$ cat config.mk
export PLATFORM = asap7
export DESIGN_NAME = hilo_divu_unit
export DESIGN_NICKNAME = d
export VERILOG_FILES = /design/src/rtl/mips_pkg.sv /design/src/rtl/divu_step.sv /design/src/rtl/hilo_divu_unit.sv
export SDC_FILE = /design/constraint.sdc
export NUM_CORES = 1
export LEC_CHECK = 0
export CORE_ASPECT_RATIO = 0.9
export CORE_MARGIN = 1.2
export CORE_UTILIZATION = 50
export CORNER = TC
export DETAILED_ROUTE_END_ITERATION = 8
export DONT_BUFFER_PORTS = 1
export GPL_TIMING_DRIVEN = 0
export PLACE_DENSITY = 0.68
export SLEW_MARGIN = 25
export SYNTH_ARGS = -nofsm -noshare
export SYNTH_HDL_FRONTEND = slang
export SYNTH_HIERARCHICAL = 1
export SYNTH_MINIMUM_KEEP_SIZE = 0
export SYNTH_SLANG_ARGS = --single-unit
$ cat constraint.sdc
# times in ps, capacitances in fF
create_clock -name clk -period 525 [get_ports clk]
set_input_delay 26.25 -clock clk [delete_from_list [all_inputs] [get_ports clk]]
set_output_delay 26.25 -clock clk [all_outputs]
set_load 2 [all_outputs]
$ cat src/rtl/mips_pkg.sv
// mips_pkg: shared decoder constants, ALUOp encoding and HI/LO divider state encoding.
package mips_pkg;
    localparam logic [5:0] R_FORMAT = 6'd0;
    localparam logic [5:0] FN_DIVU  = 6'd27;
    localparam logic [5:0] FN_MFHI  = 6'h10;
    localparam logic [5:0] FN_MTHI  = 6'h11;
    localparam logic [5:0] FN_MFLO  = 6'h12;
    localparam logic [5:0] FN_MTLO  = 6'h13;
    typedef enum logic [1:0] {
        ALU_ADD   = 2'b00,
        ALU_SUB   = 2'b01,
        ALU_RTYPE = 2'b10
    } alu_op_t;
    typedef enum logic {
        IDLE = 1'b0,
        RUN  = 1'b1
    } div_state_t;
endpackage

$ cat src/rtl/divu_step.sv
// divu_step: one restoring-division iteration, shift {rem,quo} left and conditionally subtract.
module divu_step #(
    parameter int WIDTH = 32
) (
    input  logic [WIDTH-1:0] rem,
    input  logic [WIDTH-1:0] quo,
    input  logic [WIDTH-1:0] divisor,
    output logic [WIDTH-1:0] rem_next,
    output logic [WIDTH-1:0] quo_next
);
    logic [WIDTH:0] shifted;
    logic [WIDTH:0] diff;
    logic           ge;
    // One extra bit keeps the shifted-out MSB so the compare never loses it.
    assign shifted  = {rem, quo[WIDTH-1]};
    assign diff     = shifted - {1'b0, divisor};
    assign ge       = shifted >= {1'b0, divisor};
    assign rem_next = ge ? diff[WIDTH-1:0] : shifted[WIDTH-1:0];
    assign quo_next = {quo[WIDTH-2:0], ge};
endmodule

$ cat src/rtl/hilo_divu_unit.sv
// hilo_divu_unit: multicycle unsigned divider with HI/LO registers and EX-stage stall.
// Define HILO_EARLY_TERM_EN to finish dividend<divisor cases in the start cycle.
module hilo_divu_unit
    import mips_pkg::*;
#(
    parameter int WIDTH = 32,
    parameter int CNT_W = 6
) (
    input  logic             clk,
    input  logic             rst_n,
    input  logic             start,
    input  logic [WIDTH-1:0] dividend,
    input  logic [WIDTH-1:0] divisor,
    input  logic             mf_req,
    input  logic             mt_hi,
    input  logic             mt_lo,
    input  logic [WIDTH-1:0] mt_data,
    output logic [WIDTH-1:0] hi,
    output logic [WIDTH-1:0] lo,
    output logic             busy,
    output logic             done,
    output logic             stall,
    output logic             div_by_zero
);
    div_state_t       state;
    logic [WIDTH-1:0] rem, quo, dvs, rem_n, quo_n;
    logic [CNT_W-1:0] cnt;
    logic             zero, early;

    divu_step #(.WIDTH(WIDTH)) u_step (
        .rem      (rem),
        .quo      (quo),
        .divisor  (dvs),
        .rem_next (rem_n),
        .quo_next (quo_n)
    );

    assign zero  = divisor == '0;
    assign stall = mf_req & busy;
`ifdef HILO_EARLY_TERM_EN
    assign early = !zero && (dividend < divisor);
`else
    assign early = 1'b0;
`endif

    always_ff @(posedge clk or negedge rst_n) begin
        if (!rst_n) begin
            state       <= IDLE;
            rem         <= '0;
            quo         <= '0;
            dvs         <= '0;
            cnt         <= '0;
            hi          <= '0;
            lo          <= '0;
            busy        <= 1'b0;
            done        <= 1'b0;
            div_by_zero <= 1'b0;
        end else begin
            done <= 1'b0;
            if (start) begin
                // A new divu always wins, aborting any division in flight.
                div_by_zero <= zero;
                if (zero || early) begin
                    hi    <= dividend;
                    lo    <= zero ? '1 : '0;
                    done  <= 1'b1;
                    busy  <= 1'b0;
                    state <= IDLE;
                end else begin
                    rem   <= '0;
                    quo   <= dividend;
                    dvs   <= divisor;
                    cnt   <= '0;
                    busy  <= 1'b1;
                    state <= RUN;
                end
            end else if (state == RUN) begin
                rem <= rem_n;
                quo <= quo_n;
                cnt <= cnt + 1'b1;
                if (cnt == CNT_W'(WIDTH - 1)) begin
                    hi    <= rem_n;
                    lo    <= quo_n;
                    busy  <= 1'b0;
                    done  <= 1'b1;
                    state <= IDLE;
                end
            end else begin
                if (mt_hi) hi <= mt_data;
                if (mt_lo) lo <= mt_data;
            end
        end
    end
endmodule

# Yosys cells after proc, flatten, opt, wreduce, memory -nomap -nowiden
# Cells that the tools add are included.
dict set report word_totals {
  input_bits 102
  regBits 170
  output_inout_bits 68
  elab_cells 60
}
dict set report op_classes {
  n_addsub 2
  n_mux 31
  n_reduce_logical 10
  eq_ne 4
  n_lt_le_gt_ge 1
  bitwise 2
}
# operator n
set ops {}
lappend ops {{two-way mux 32 bit} 17}
lappend ops {{>= comparator 33 x 32 -> 1 bit} 1}
lappend ops {{logical NOT 32 bit} 1}
lappend ops {{subtractor 32 bit} 1}
lappend ops {{two-way mux 6 bit} 3}
lappend ops {{two-way mux 1 bit} 11}
lappend ops {{adder 6 x 1 -> 6 bit (second input constant)} 1}
lappend ops {{equality test 6 x 5 -> 1 bit (second input constant)} 1}
lappend ops {{AND reduction 2 bit} 3}
lappend ops {{AND reduction 3 bit} 2}
lappend ops {{nonzero test 3 bit} 2}
lappend ops {{nonzero test 2 bit} 2}
lappend ops {{inequality test 3 x 2 -> 1 bit (second input constant)} 1}
lappend ops {{inequality test 2 x 1 -> 1 bit (second input constant)} 1}
lappend ops {{inequality test 2 bit (second input constant)} 1}
lappend ops {{bitwise AND 1 bit} 1}
lappend ops {{NOT 1 bit} 1}

# Depth between registers and ports, before layout
# Gate-level depths: netlist (run 1).
dict set report depth {
  ltp_word 5
  depth_mapped 17
}

# Modules after synthesis
# The synthesis (run 1) kept the hierarchy.
# module area_per_inst_um2 cells_each instances
set modules_own_cells {}
lappend modules_own_cells {hilo_divu_unit 156.370 1140 1}
lappend modules_own_cells {divu_step 50.024 476 1}

# Worst setup path before layout (run 1)
# OpenSTA, ideal clock, no wires.
dict set report synth_path {
  path_type {register to register}
  start {register quo[31]}
  end {register hi[28]}
  path_stages_with_launch 17
  n_path_buf 0
  arrival_ps 471.8
  path_slack_ps 34.2
  setup_time_ps 19.0
  synth_period_minus_slack_ps 490.8
  path_cell_list {DFFASRHQNx1 -> INVx1 -> INVx1 -> AND2x2 -> FAx1 -> MAJx2 -> OA211x2 -> AO211x2 -> AO221x1 -> OA211x2 -> OR3x1 -> AO21x1 -> XNOR2x2 -> AO21x1 -> OA21x2 -> AND3x1 -> AO211x2}
}
dict set report synth_between {
  elab_chain_len 5
  word_cells_on_any_way 6
  cone_classes {1 x add/sub; 1 x order compare; 4 x mux}
}
# item line_no
set synth_lines {}
lappend synth_lines {{from (decl)} hilo_divu_unit.sv:26} ;# logic [WIDTH-1:0] rem, quo, dvs, rem_n, quo_n;
lappend synth_lines {{from (signal assigned)} hilo_divu_unit.sv:71} ;# quo <= dividend;
lappend synth_lines {{from (signal assigned)} hilo_divu_unit.sv:79} ;# quo <= quo_n;
lappend synth_lines {{subtractor 32 bit / >= comparator 33 x 32 -> 1 bit (equally long branches)} {divu_step.sv:16, divu_step.sv:17}}
lappend synth_lines {{two-way mux 32 bit (*)} divu_step.sv:18} ;# assign rem_next = ge ? diff[WIDTH-1:0] : shifted[WIDTH-1:0];
lappend synth_lines {{named net rem_n[28]} hilo_divu_unit.sv:26}
lappend synth_lines {{two-way mux 32 bit (*)} hilo_divu_unit.sv:81} ;# if (cnt == CNT_W'(WIDTH - 1)) begin
lappend synth_lines {{two-way mux 32 bit (*)} hilo_divu_unit.sv:77} ;# end else if (state == RUN) begin
lappend synth_lines {{two-way mux 32 bit (*)} hilo_divu_unit.sv:60} ;# if (start) begin
lappend synth_lines {{to (signal assigned)} hilo_divu_unit.sv:64} ;# hi <= dividend;
lappend synth_lines {{to (signal assigned)} hilo_divu_unit.sv:82} ;# hi <= rem_n;
lappend synth_lines {{to (signal assigned)} hilo_divu_unit.sv:89} ;# if (mt_hi) hi <= mt_data;
lappend synth_lines {{to (decl)} hilo_divu_unit.sv:18} ;# output logic [WIDTH-1:0] hi,
# The timed path passes the listed nets; every way through them passes the cells marked *. The select of a mux whose other input is x is not followed.
# A chain may end at the register's enable or synchronous reset.

# Worst setup path in the final report (run 1)
dict set report layout_path {
  start {register rem[27]}
  end {register hi[27]}
}
dict set report layout_between {
  elab_chain_len 5
}
# item line_no
set layout_lines {}
lappend layout_lines {{from (decl)} hilo_divu_unit.sv:26}
lappend layout_lines {{from (signal assigned)} hilo_divu_unit.sv:78} ;# rem <= rem_n;
lappend layout_lines {{>= comparator 33 x 32 -> 1 bit} divu_step.sv:17} ;# assign ge = shifted >= {1'b0, divisor};
lappend layout_lines {{two-way mux 32 bit} divu_step.sv:18}
lappend layout_lines {{named net rem_n[27]} hilo_divu_unit.sv:26}
lappend layout_lines {{two-way mux 32 bit} hilo_divu_unit.sv:81}
lappend layout_lines {{two-way mux 32 bit} hilo_divu_unit.sv:77}
lappend layout_lines {{two-way mux 32 bit} hilo_divu_unit.sv:60}
# The timed path passes the listed nets, and every way through them passes these cells. The select of a mux whose other input is x is not followed.

==> impl_metrics.yaml, run 1 <==
yosys:
  syn_area_per_cell_um2: 0.128
  synth_cell_types: 40
  async_reset_ff_share_pct: 100
  ys_ff_latch: 170
  synth_area_um2: 206
  yosysWarnings: 33
  ys.flop_type: "DFFASRHQNx1"
  netlist_instances: 1616
  ys_seq_area_share_pct: 31.2
placement:
  placedCellCount: 1925
  port_buffers: 0
  gp_congestion: 0.635
  dp_hpwl_mm: 4.40
  dp_slack_ps: -20.3
global_routing:
  grt_pass1_vias: 14775
  grt.overflow.total: 0
  grt_max_degree: 145
  grt_first_pass_wirelength_mm: 8.36
  grtUsageTotal_pct: 12.9
clock_network:
  cts.sinks: 170
  cts_max_level: 4
  clk_latency_ps: 84
  clockBufferDepth: 2
  root_buffer: "BUFx8"
  cts_made_buffers: 17
  clk_pin_slew_ps: 15
  cts_tree: "done"
route:
  m4_length_um: 713
  vias_per_cell: 7.99
  vias: 16920
  first_pass_iters: 4
  drc: 0
  post_drt_wl_per_cell_um: 2.70
  drt-m2-wl_mm: 1.99
  drtIter0Drc: 477
  wl_m3_mm: 2.78
  antenna_left: 0
  routed_wl_mm: 5.72
worst_setup_path:
  cp-start-kind: "flip-flop"
  critPathMaxStageDelay_ps: 54
  cp.arrival_ps: 578
  worstPathBufferInverterCount: 4
  cp_cell_sequence: "INVx1 > BUFx3 > XNOR2x2 > AND4x2 > AND4x1 > AND3x1 > AO221x1 > AO21x1 > AOI21x1 > INVx3 > BUFx6f > AND4x1 > OR5x1 > AO21x1 > OA21x2 > AND3x1 > AO211x2"
  end_kind: "flip-flop"
  path_class: "flip-flop to flip-flop"
  cp_max_fo: 6
  critPathTopFamily: "simple AND/OR/NAND/NOR gates"
  cp_data_required_time_ps: 585
  critPathSlowestCell: "DFFASRHQNx1"
min_path:
  hold_path_class: "input port to flip-flop"
outcome:
  status: "finished clean"
cells_and_area:
  layout_common_cells: "BUFx2 (252), INVx1 (193), DFFASRHQNx1 (170), TIEHIx1 (170), AND2x2 (132)"
  drive_gt1_share_pct: 47.8
  final_common_cell: "BUFx2"
  syn2layout_area_growth_pct: 15.9
  nNetsFinal: 2069
  final_cell_count_no_fill: 2118
  diodes: 0
power:
  pwr_density_cell_mw_per_mm2: 5130
  ir_worst_vdd_mv: 4.71
  finalPower_uw: 1230
  p_leak_uw: 0.198
sta:
  worst_slack_ps: 6.77
  worst_pin_slew_ps: 121
  slew_violations: 0
  max_freq_ghz: 1.93
  fin_crit_ps: 518
  clock_skew_ps: 8.58
  hold_viol_final: 0
  hold_ws_ps: 9.65
  fin_crit_sh_pct: 98.7
  setup_violations: 0
  rsz0062_at_grt: "true"
  max-slew-margin-rel_pct: 62.3
floorplanning:
  dieArea_um2: 516
  die_width_um: 23.8
  start_util_pct: 51.2
  core_um2: 403
  core.rowCount: 70
  ios: 170
  die_h_um: 21.7
flow_run:
  maxCapViolCount: 0
==> timing repair <==
| action | 4_1_cts | 5_1_grt |
|---|---|---|
| pin swaps | 6 | 19 |
| hold buffers | 132 | 2 |
| cloned | 0 | 2 |
| setup endpoints to repair | 29 | 30 |
| endpoints found under the hold margin | 234 | 28 |
| setup buffers | 6 | 18 |
==> kinds of logic after synthesis <==
| logic type | count (synthesis) | synth area share, % |
|---|---|---|
| AO/OA/AOI/OAI | 510 | 30.4 |
| AND/OR/NAND/NOR | 459 | 19.9 |
| buffers and inverters | 371 | 10.7 |
| flip-flops | 170 | 31.2 |
| XOR/XNOR | 76 | 5.92 |
| adder cells (fa/ha/maj) | 29 | 1.88 |
| other | 1 | 0.0212 |
==> Yosys cell counts (all sizes together), types with 35 or more instances <==
cell type | instances | share of area [%]
AND2 | 133 | 5.6
AND3 | 93 | 3.9
AO21 | 143 | 6.3
AO211 | 35 | 4.0
AO32 | 38 | 2.1
AOI21 | 39 | 2.2
BUF | 151 | 6.0
DFFASRHQN | 170 | 31
INV | 220 | 4.7
NAND2 | 66 | 2.8
OA21 | 44 | 2.2
OA211 | 107 | 6.0
OAI21 | 40 | 2.3
OR2 | 76 | 3.2
OR3 | 45 | 1.9
XNOR2 | 74 | 5.8
==> layer usage <==
layer,share of wire (%),global-route usage (%)
M2,35,29.8
M3,49,25.9
M4,12,4.04
M6,0,0
M5,4.2,3.44
M7,0,0
==> area by class of cell <==
cell class | instances | area (um^2)
fill | 2196 | 164
multi-input combinational | 1074 | 120
sequential | 170 | 64.4
timing repair buffer | 162 | 13.1
buffer | 151 | 12.8
inverter | 220 | 10.0
tie | 170 | 7.44
clock buffer | 20 | 5.79
tap | 140 | 4.08
clock inverter | 11 | 1.47
==> power by group <==
part	internal, uW	switching, uW	leakage, uW
Clock	245	180	0.0104
Combinational	187	201	0.159
Sequential	365	47.8	0.0294
Total	797	429	0.198
==> flip-flops by register name, summed over array words and instances, names as in the netlist <==
signal,cells
rem,32
busy,1
done,1
quo,32
dvs,32
state,1
cnt,6
lo,32
hi,32
div_by_zero,1
==> worst min-delay path: stages <==
cell and delay [ps]:
BUFx2 13, OA211x2 22, BUFx2 17, AO21x2 14
==> worst paths after layout <==
check / to / cells past startpoint / start / slack [ps]
min in group asynchronous: rem[5] / 5 / rst_n / 10
max in group asynchronous: lo[18] / 6 / rst_n / 405
min: dvs[20] / 4 / divisor[20] / 10
max reg2reg: hi[27] / 17 / rem[27] / 7
max: hi[27] / 17 / rem[27] / 7
min reg2reg: busy / 1 / busy / 57
==> metrics by stage <==
| stage | utilization, % | TNS, ps | cell area [um^2] |
|---|---|---|---|
| after global routing | 59.3 | -12.7 | 239 |
| after global placement | 54.0 | -218 | 218 |
| final | 59.3 | 0 | 239 |
| after floorplan | - | 0 | 214 |
| after CTS | 58.5 | 0 | 236 |
| after detailed placement | 54.0 | -311 | 218 |
No activity file was read; power rests on OpenSTA's default activity.
==> run 2: changes to the inputs <==
--- a/config.mk
+++ b/config.mk
@@ -7,12 +7,11 @@
 export LEC_CHECK = 0
 export CORE_ASPECT_RATIO = 0.9
 export CORE_MARGIN = 1.2
-export CORE_UTILIZATION = 50
+export CORE_UTILIZATION = 30
 export CORNER = TC
 export DETAILED_ROUTE_END_ITERATION = 8
 export DONT_BUFFER_PORTS = 1
 export GPL_TIMING_DRIVEN = 0
-export PLACE_DENSITY = 0.68
 export SLEW_MARGIN = 25
 export SYNTH_ARGS = -nofsm -noshare
 export SYNTH_HDL_FRONTEND = slang
==> impl_metrics.yaml, run 2 (same netlist as run 1, synthesis figures left out) <==
power:
  pwr_density_cell_mw_per_mm2: 5090
  p_leak_uw: 0.204
  ir_worst_vdd_mv: 3.24
sta:
  fin_crit_sh_pct: 98.2
  max_freq_ghz: 1.94
  setup_violations: 0
  hold_viol_final: 0
  worst_slack_ps: 9.41
  rsz0062_at_grt: "true"
  worst_pin_slew_ps: 159
  clock_skew_ps: 8.60
  fin_crit_ps: 516
  max-slew-margin-rel_pct: 50.3
  slew_violations: 0
floorplanning:
  die_width_um: 30.0
  core.rowCount: 91
  core_um2: 678
  start_util_pct: 30.4
  die_h_um: 27.3
  ios: 170
  dieArea_um2: 820
cells_and_area:
  nNetsFinal: 2091
  n_fill_cell: 3308
  multi_input_area_um2: 120
  fin_util_pct: 36.1
  ff_latch_area_um2: 64.4
  diodes: 0
  syn2layout_area_growth_pct: 18.6
  drive_gt1_share_pct: 49.5
  stdcell_area_um2: 245
  final_common_cell: "BUFx2"
  layout_common_cells: "BUFx2 (252), INVx1 (173), DFFASRHQNx1 (170), TIEHIx1 (170), AND2x2 (132)"
worst_setup_path:
  critPathTopFamily: "simple AND/OR/NAND/NOR gates"
  cp.arrival_ps: 578
  critPathSlowestCell: "DFFASRHQNx1"
  path_class: "flip-flop to flip-flop"
  cp_max_fo: 8
  cp-start-kind: "flip-flop"
  worstPathBufferInverterCount: 3
  r2r_cells: 16
  r2r_slack_ps: 9
  cp_data_required_time_ps: 587
  r2r-end: "hi[17]"
  crit_top_cell: "AO21x1"
  reg2reg_from: "rem[26]"
  cp_cell_sequence: "INVx2 > XNOR2x2 > AND4x2 > AND4x1 > AND3x4 > AO221x1 > AO21x1 > AOI21x1 > INVx3 > BUFx6f > AND4x1 > AO21x1 > AO21x1 > OA21x2 > AND3x1 > AO211x2"
  critPathMaxStageDelay_ps: 58
  end_kind: "flip-flop"
clock_network:
  clockBufferDepth: 2
  cts.sinks: 170
  clk_latency_ps: 85
  cts_tree: "done"
  cts_made_buffers: 17
  cts_max_level: 4
  root_buffer: "BUFx8"
  clk_pin_slew_ps: 15
route:
  first_pass_iters: 4
  drtIter0Drc: 425
  drc: 0
  m4_length_um: 846
  vias_per_cell: 7.72
  antenna_left: 0
  vias: 17212
  wl_m3_mm: 2.85
  routed_wl_mm: 6.33
  drt-m2-wl_mm: 2.37
  post_drt_wl_per_cell_um: 2.84
min_path:
  min_from: "divisor[29]"
  hold_depth: 4
  min_to: "dvs[29]"
  hold_path_class: "input port to flip-flop"
outcome:
  status: "finished clean"
global_routing:
  grt_pass1_vias: 14905
  grt.overflow.total: 0
  grt_first_pass_wirelength_mm: 9.07
  grt_max_degree: 146
  grtUsageTotal_pct: 9.14
placement:
  dp_slack_ps: -23.8
  place_area_um2: 220
  dp_hpwl_mm: 4.98
  port_buffers: 0
  gp_congestion: 0.608
flow_run:
  maxCapViolCount: 0
## run 2: changes by cell type in the layout (fill, tap and decap cells not counted)
| cell | change |
|---|---|
| INVx3 | -1 |
| BUFx4f | -1 |
| INVx5 | +2 |
| INVx2 | +19 |
| INVx6 | -1 |
| AND3x1 | -2 |
| BUFx3 | +21 |
| INVx8 | +1 |
| BUFx6f | +1 |
| BUFx12f | +1 |
| INVx1 | -20 |
| AND3x4 | +2 |
| CKINVDCx6p67 | +1 |
## run 2: layer usage
| metal | GRT usage, % | part of all wire (%) |
|---|---|---|
| M7 | 0 | 0 |
| M6 | 0 | 0 |
| M5 | 2.91 | 4.3 |
| M4 | 3.53 | 13 |
| M3 | 17.0 | 45 |
| M2 | 21.5 | 37 |
## run 2: layout make-up
cell class | count | share of cell area, %
multi-input combinational | 1074 | 49.1
sequential | 170 | 26.3
timing repair buffer | 185 | 6.20
buffer | 150 | 5.23
inverter | 220 | 4.22
tie | 170 | 3.04
tap | 228 | 2.72
clock buffer | 20 | 2.36
clock inverter | 12 | 0.780
## run 2: timing repair
action,CTS,global route
hold buffers,131,3
endpoints found under the hold margin,236,41
pin swaps,3,29
gates cloned,0,2
setup endpoints to repair,29,31
setup buffers,3,44
## run 2: worst min-delay path: cells and delay by family
family                 cells  cell delay [ps]
AOI/OAI and AO/OA          2               35
buffers and inverters      2               30
## run 2: worst max path at each step
stage               startpoint      to  cells after the start
floorplan              quo[31]  hi[28]                     16
global placement       rem[16]  hi[17]                     16
detailed placement      rem[1]  hi[17]                     16
CTS                    rem[27]  hi[27]                     17
global route           quo[31]  hi[28]                     16
finish                 rem[26]  hi[17]                     16
## run 2: metrics by stage
step | hold WS (ps) | setup TNS (ps) | instances | total power, uW
global route | 3.96 | -6.21 | 2229 | 1280
floorplan | 5.09 | 0 | 1785 | 725
global placement | 19.5 | -153 | 2013 | 773
finish | 8.02 | 0 | 2229 | 1250
CTS | 0.0944 | 0 | 2179 | 1240
detailed placement | 18.8 | -340 | 2013 | 778
## run 2: power breakdown
part / switching (uW) / internal, uW / total [uW]
clock network: 191 / 248 / 438
registers: 48.4 / 365 / 413
logic: 205 / 189 / 395
total: 445 / 802 / 1250
==> run 3: changes to the inputs <==
--- a/config.mk
+++ b/config.mk
@@ -12,6 +12,9 @@
 export DETAILED_ROUTE_END_ITERATION = 8
 export DONT_BUFFER_PORTS = 1
 export GPL_TIMING_DRIVEN = 0
+export RECOVER_POWER = 50
+export REMOVE_ABC_BUFFERS = 1
+export SKIP_CTS_REPAIR_TIMING = 1
 export SLEW_MARGIN = 25
 export SYNTH_ARGS = -nofsm -noshare
 export SYNTH_HDL_FRONTEND = slang
==> impl_metrics.yaml, run 3 (same netlist as run 1, synthesis figures left out) <==
outcome:
  status: "finished with violations"
  violations: "capacitance limit, slew limit, setup timing"
cells_and_area:
  stdcell_area_um2: 238
  drive_gt1_share_pct: 46.2
  fin_util_pct: 35.2
  final_common_cell: "INVx1"
  final_cell_count_no_fill: 2118
  syn2layout_area_growth_pct: 15.5
  diodes: 0
  nNetsFinal: 1980
  layout_common_cells: "INVx1 (177), DFFASRHQNx1 (170), TIEHIx1 (170)"
sta:
  setup_violations: 3
  worst_slack_ps: -5.13
  worst_pin_slew_ps: 587
  rsz0062_at_grt: "true"
  slew_violations: 121
  max_freq_ghz: 1.89
  max-slew-margin-rel_pct: -83.3
  hold_viol_final: 0
  fin_crit_ps: 530
  fin_crit_sh_pct: 101
  clock_skew_ps: 7.52
worst_setup_path:
  end_kind: "flip-flop"
  r2r-end: "hi[27]"
  r2r_cells: 17
  cp.arrival_ps: 590
  cp_data_required_time_ps: 585
  reg2reg_from: "rem[25]"
  cp-start-kind: "flip-flop"
  path_class: "flip-flop to flip-flop"
  cp_max_fo: 8
  r2r_slack_ps: -5
clock_network:
  cts_made_buffers: 17
  clk_latency_ps: 82
  clockBufferDepth: 2
  root_buffer: "BUFx8"
  cts.sinks: 170
  cts_tree: "done"
  cts_max_level: 4
  clk_pin_slew_ps: 14
floorplanning:
  core_um2: 678
  core.rowCount: 91
  start_util_pct: 30.4
  dieArea_um2: 820
  die_width_um: 30.0
  die_h_um: 27.3
  ios: 170
min_path:
  min_from: "mt_hi"
  hold_path_class: "input port to flip-flop"
  hold_depth: 3
  min_to: "hi[7]"
placement:
  port_buffers: 0
  place_area_um2: 216
  dp_hpwl_mm: 4.13
  placedCellCount: 1904
  gp_congestion: 0.578
power:
  pwr_density_cell_mw_per_mm2: 5190
  p_sw_share_pct: 33.4
  clockPowerShare_pct: 36.1
  seqPwrFrac_pct: 33.5
  p_leak_uw: 0.199
  intPower_uw: 824
  power_switching_uw: 413
  ir_worst_vdd_mv: 2.70
  comb_power_share_pct: 30.4
route:
  drtIter0Drc: 384
  vias: 16432
  wl_m3_mm: 2.69
  first_pass_iters: 5
  drt-m2-wl_mm: 2.24
  antenna_left: 0
  m4_length_um: 574
  routed_wl_mm: 5.76
  drc: 0
  post_drt_wl_per_cell_um: 2.72
  vias_per_cell: 7.76
global_routing:
  grt.overflow.total: 0
  grt_first_pass_wirelength_mm: 7.96
  grtUsageTotal_pct: 7.79
  grt_pass1_vias: 13360
  grt_max_degree: 171
flow_run:
  maxCapViolCount: 1
run 3: cell types whose count changed in the layout (fill, tap and decap cells not counted), moves of 4 or more:
| cell | previous run | this run |
|---|---|---|
| INVx2 | 45 | 39 |
| BUFx3 | 56 | 30 |
| BUFx2 | 252 | 146 |
| BUFx10 | 2 | 6 |
| BUFx6f | 23 | 32 |
| INVx1 | 173 | 177 |
| BUFx12f | 1 | 7 |
run 3: power by group through the flow:
stage,Combinational [uW],Sequential (uW),Clock (uW)
floorplan,291,414,0
detailed placement,342,419,0
finish,377,414,447
global route,395,418,462
CTS,343,413,450
global placement,327,418,0
run 3: worst max path at each step:
stage,startpoint,end,cells past startpoint
2_1_floorplan,state,hi[0],4
3_3_place_gp,state,hi[26],4
3_5_place_dp,quo[31],hi[30],15
4_1_cts,quo[31],hi[26],15
5_1_grt,dvs[2],hi[27],17
6_report,rem[25],hi[27],17
run 3: area by class of cell:
class                   instances  area, um^2
tie cells                     170        7.44
clock inverters                 7       0.612
fillers                      3230         440
multi-input cells            1074         120
flip-flops and latches        170        64.4
repair buffers                222        21.8
clock buffers                  25        6.72
repair inverters                2       0.160
well taps                     228        6.65
inverters                     220        10.4
run 3: metal layers:
metal	track usage [%]	vias up	share of wire, %
M1	-	5954	-
M2	17.7	9252	39
M3	14.7	1070	47
M4	2.99	156	10
M5	2.88	0	4.4
M6	0	0	0
M7	0	-	0
run 3: worst max-delay path, cell delays in order, from the launching register on:
cell         delay (ps)
DFFASRHQNx1          58
INVx2                19
XNOR2x2              35
AND4x2               44
AND4x1               38
AND3x2               35
AO221x1              23
AO21x1               22
AOI21x1              14
BUFx6f               25
BUFx12f              22
INVx11                9
AND4x1               32
OR5x1                29
AO21x1               20
OA21x2               20
AND3x1               26
AO211x2              27
run 3: metrics by stage:
stage | total power, uW | setup slack, ps | setup TNS, ps | hold slack [ps]
finish | 1240 | -5.13 | -7.69 | 8.92
global route | 1270 | -12.0 | -108 | 4.17
CTS | 1200 | -122 | -4099 | -77.5
detailed placement | 761 | -114 | -3663 | 9.68
global placement | 746 | -478 | -42079 | 10.2
floorplan | 704 | -215 | -11502 | 5.09
